**config.mk**
```make
export PLATFORM = asap7
export DESIGN_NAME = reg_file
export DESIGN_NICKNAME = d
export VERILOG_FILES = /design/src/rtl/rf_pkg.sv /design/src/rtl/reg_file_reg_load.sv /design/src/rtl/reg_file.sv
export SDC_FILE = /design/constraint.sdc
export NUM_CORES = 1
export LEC_CHECK = 0
export BUFFER_PORTS_ARGS = -buffer_cell BUFx4_ASAP7_75t_R
export CAP_MARGIN = 20
export CORE_UTILIZATION = 55
export CORNER = WC
export CTS_BUF_LIST = BUFx8_ASAP7_75t_R
export DETAILED_ROUTE_END_ITERATION = 12
export PLACE_DENSITY_LB_ADDON = 0.05
export SLEW_MARGIN = 30
export SYNTH_ARGS = -nofsm -noshare
export SYNTH_HDL_FRONTEND = slang
export SYNTH_SLANG_ARGS = --single-unit
```
**constraint.sdc**
```tcl
# times in ps, capacitances in fF
create_clock -name clk -period 920 [get_ports clk]
set_input_delay 92 -clock clk [delete_from_list [all_inputs] [get_ports clk]]
set_output_delay 92 -clock clk [all_outputs]
set_load 5 [all_outputs]
```
**src/rtl/rf_pkg.sv**
```systemverilog
// Shared sizing constants for the eight-entry SRM register file.
package rf_pkg;
  localparam int DATA_W = 16;
  localparam int ADDR_W = 3;
  localparam int NREGS  = 8;
endpackage

```
**src/rtl/reg_file_reg_load.sv**
```systemverilog
// Single register with load enable and asynchronous active-high clear.
module reg_load
  import rf_pkg::*;
#(
  parameter int W = DATA_W
) (
  input  logic         clk,
  input  logic         reset,
  input  logic         load,
  input  logic [W-1:0] d,
  output logic [W-1:0] q
);

  logic [W-1:0] r_q;

  // Storage element; reset wins over a coincident load.
  always_ff @(posedge clk or posedge reset) begin
    if (reset) begin
      r_q <= {W{1'b0}};
    end else if (load) begin
      r_q <= d;
    end else begin
      r_q <= r_q;
    end
  end

  assign q = r_q;

endmodule

```
**src/rtl/reg_file.sv**
```systemverilog
// Eight-entry register file: one synchronous write port, one combinational read port.
module reg_file #(
  parameter int DATA_W = rf_pkg::DATA_W,
  parameter int ADDR_W = rf_pkg::ADDR_W
) (
  input  logic [DATA_W-1:0] data_in,
  input  logic [ADDR_W-1:0] writenum,
  input  logic              write,
  input  logic [ADDR_W-1:0] readnum,
  input  logic              clk,
  output logic [DATA_W-1:0] data_out,
  input  logic              reset
);
  import rf_pkg::*;

  localparam int NR = 1 << ADDR_W;

  logic [NR-1:0]     w_wr_sel;
  logic [NR-1:0]     w_load_en;
  logic [NR-1:0]     w_rd_sel;
  logic [DATA_W-1:0] w_regs [NR];
  logic [DATA_W-1:0] w_rd_data;

  function automatic logic [NR-1:0] dec_onehot(input logic [ADDR_W-1:0] a);
    logic [NR-1:0] v;
    v = {NR{1'b0}};
    for (int i = 0; i < NR; i++) begin
      v[i] = (a == ADDR_W'(i));
    end
    return v;
  endfunction

  assign w_wr_sel  = dec_onehot(writenum);
  assign w_load_en = w_wr_sel & {NR{write}};
  assign w_rd_sel  = dec_onehot(readnum);

  for (genvar g = 0; g < NR; g++) begin : g_regs
    reg_load #(.W(DATA_W)) u_reg (
      .clk   (clk),
      .reset (reset),
      .load  (w_load_en[g]),
      .d     (data_in),
      .q     (w_regs[g])
    );
  end

  // One-hot AND-OR read mux; no write bypass, so reads see the pre-edge value.
  always_comb begin
    w_rd_data = {DATA_W{1'b0}};
    for (int i = 0; i < NR; i++) begin
      w_rd_data = w_rd_data | (w_regs[i] & {DATA_W{w_rd_sel[i]}});
    end
  end

  assign data_out = w_rd_data;

endmodule

```
==> out/metrics.json <==
{
  "dominant_cell_type_by_area_after_synthesis": {"value": "DFFASRHQNx1"},
  "floorplan.rows": {"value": 48},
  "clk_path_buf_depth": {"value": 2},
  "total_of_flip_flops_plus_latches_after_synthesis": {"value": 128},
  "numCtsBuffers": {"value": 17},
  "report.final.slew_viol_count": {"value": 0},
  "power_density": {"value": 3380, "unit": "mW/mm2"},
  "yosys.area.top_type_share": {"value": 0.502},
  "start_util": {"value": 0.564},
  "number_of_routed_nets_with_antenna_violations": {"value": 0},
  "worstMarginPinSlew": {"value": 194, "unit": "ps"},
  "synth.yosys.seq_area_share": {"value": 0.502},
  "timing.setup.tns": {"value": 0, "unit": "ps"},
  "cts_tree": {"value": "done"},
  "clock_sink_count": {"value": 128},
  "run_status": {"value": "completed"},
  "drc": {"value": 0},
  "cp-end-kind": {"value": "primary output"},
  "die_area": {"value": 233, "unit": "um2"},
  "via_count": {"value": 6482},
  "setup_viol": {"value": 0},
  "root_buffer": {"value": "BUFx8"},
  "cts_htree_levels": {"value": 4},
  "routed_wirelength": {"value": 1910, "unit": "um"},
  "grt_max_degree": {"value": 79},
  "critPathKind": {"value": "in2out"},
  "gp_congestion": {"value": 0.556},
  "ys_warn_count": {"value": 1},
  "wire_per_inst": {"value": 2.07, "unit": "um"},
  "distinct_cell_type_count_after_synthesis": {"value": 17},
  "grt_setup_unrepaired": {"value": "no"},
  "avgSynthCellArea": {"value": 0.148, "unit": "um2"},
  "crit_path_max_fanout": {"value": 34},
  "leakage_power_figure": {"value": 1.00, "unit": "uW"},
  "timing.slew.headroom": {"value": 0.394},
  "hold_class": {"value": "in2async"},
  "drtIter0Drc": {"value": 218},
  "firstDrtPassIters": {"value": 4},
  "start_kind": {"value": "input port"},
  "chipHeight": {"value": 15.3, "unit": "um"},
  "finalHoldViolations": {"value": 0},
  "worst_ir_drop_vdd": {"value": 1.10, "unit": "mV"},
  "post_cts_hold_buffer_count": {"value": 0},
  "cap_viol_max_count": {"value": 0},
  "nets": {"value": 841},
  "placedCellCount": {"value": 887},
  "area_delta_synth_final": {"value": 15.2, "unit": "%"},
  "timing.final.crit_period": {"value": 601, "unit": "ps"},
  "cp.arrival": {"value": 509, "unit": "ps"},
  "clk_pin_slew_worst_paths": {"value": 21, "unit": "ps"},
  "finish.cell_count_without_fillers": {"value": 924},
  "placement.io_buffers": {"value": 40},
  "num_io_pins": {"value": 41},
  "first_global_vias": {"value": 5979},
  "postCtsSetupBuffers": {"value": 0},
  "post_drt_via_cell_ratio": {"value": 7.02},
  "syn_std_cell_area": {"value": 96.7, "unit": "um2"},
  "grt.overflow.total": {"value": 0},
  "die_x": {"value": 15.3, "unit": "um"},
  "antennaDiodeCount": {"value": 0},
  "final_util": {"value": 0.650},
  "synth_cells": {"value": 655},
  "layout-drive-gt1-share": {"value": 0.348},
  "finClkSkew": {"value": 0, "unit": "ps"},
  "dp_hpwl": {"value": 1190, "unit": "um"},
  "fmax": {"value": 1660, "unit": "MHz"},
  "worst_skew_pair.late_latency": {"value": 87, "unit": "ps"},
  "synth_top_cells_by_area": {"value": "DFFASRHQNx1 50%, NAND2x1 18%, OA21x2 14%"},
  "cp_data_required_time": {"value": 828, "unit": "ps"},
  "layout_worst_path_cycle_share": {"value": 0.654},
  "fp.coreArea": {"value": 171, "unit": "um2"},
  "cts-resized-gates": {"value": 0},
  "flip_flop_count_of_the_largest_register_after_layout": {"value": 128},
  "grt_util_all_layers": {"value": 0.105},
  "wire_length_of_the_first_global_routing_pass": {"value": 3040, "unit": "um"}
}
==> metrics by stage <==
stage	worst slack [ps]	power [uW]	hold slack (ps)	area, um2
6_report	319	377	31.2	111
3_5_place_dp	287	268	102	106
4_1_cts	286	377	54.8	110
3_3_place_gp	297	267	103	105
5_1_grt	301	389	25.6	111
2_1_floorplan	220	254	100	102
==> final cells by class <==
cell class / count / area, um2
Tie cell: 128 / 5.60
Clock buffer: 20 / 3.50
Timing Repair Buffer: 58 / 6.65
Fill cell: 880 / 60.1
Multi-Input combinational cell: 414 / 40.5
Clock inverter: 11 / 0.773
Inverter: 69 / 3.09
Tap cell: 96 / 2.80
Sequential cell: 128 / 48.5
==> worst max-delay path, cell delays in order <==
cell and delay, ps:
BUFx5 49, BUFx16f 51, BUFx2 96, NAND2x1 27, OA211x2 63, OR4x1 63
BUFx4 52
==> cells in the final DEF, fill, tap and decap left out <==
cell type,n
INVx1,67
BUFx6f,1
AND2x4,2
NOR2x2,2
BUFx16f,2
INVx4,2
OR3x1,4
OA21x2,128
INVx5,1
TIEHIx1,128
OR2x2,1
NAND2x1,194
BUFx3,5
DFFASRHQNx1,128
BUFx4f,1
OA211x2,64
BUFx5,2
INVx3,5
OR4x1,19
BUFx8,20
BUFx4,39
BUFx10,1
BUFx12f,2
BUFx2,5
INVx2,5
==> worst paths after layout <==
path	startpoint	to	slack [ps]	depth (start not counted)
max	readnum[0]	data_out[2]	319	7
min	reset	g_regs[7].u_reg.q[8]$_DFFE_PP0P_	31	2
max reg2reg	g_regs[1].u_reg.q[15]$_DFFE_PP0P_	g_regs[1].u_reg.q[15]$_DFFE_PP0P_	720	2
min reg2reg	g_regs[4].u_reg.q[11]$_DFFE_PP0P_	g_regs[4].u_reg.q[11]$_DFFE_PP0P_	103	2
max in group asynchronous	reset	g_regs[0].u_reg.q[15]$_DFFE_PP0P_	724	3
min in group clk	data_in[2]	g_regs[6].u_reg.q[2]$_DFFE_PP0P_	57	2
==> cell usage after synthesis <==
master and instances:
NAND2x1 194, BUFx4f 5, OR4x1 19, BUFx2 15
OA21x2 128, BUFx6f 4, DFFASRHQNx1 128, INVx3 1
INVx1 68, OA211x2 64, OR3x1 4, BUFx12f 4
NOR2x2 2, AND2x4 2, TIEHIx1 1, BUFx3 15
OR2x2 1
==> report_power, final <==
group / internal (uW) / total [uW] / switching [uW] / leakage, uW
sequential: 153 / 173 / 19.8 / 0.350
combinational: 53.4 / 94.9 / 41.0 / 0.573
clock: 60.6 / 109 / 48.2 / 0.0770
total: 267 / 377 / 109 / 1.00
==> layer usage <==
| metal | wire, um | GRT usage | part of all wire | vias to the layer above |
|---|---|---|---|---|
| M1 | - | - | - | 2354 |
| M2 | 712 | 0.251 | 0.37 | 3720 |
| M3 | 962 | 0.212 | 0.50 | 374 |
| M4 | 208 | 0.0249 | 0.11 | 34 |
| M5 | 31 | 0.0250 | 0.016 | 0 |
| M6 | 0 | 0 | 0 | 0 |
| M7 | 0 | 0 | 0 | - |
==> logic make-up after synthesis <==
| logic type | count (synthesis) | share of synthesized area |
|---|---|---|
| other | 1 | 0.000452 |
| AO/OA/AOI/OAI | 192 | 0.212 |
| AND/OR/NAND/NOR | 222 | 0.206 |
| buffers and inverters | 112 | 0.0793 |
| flip-flops | 128 | 0.502 |
Note: power is estimated with default switching activity, not from simulation.
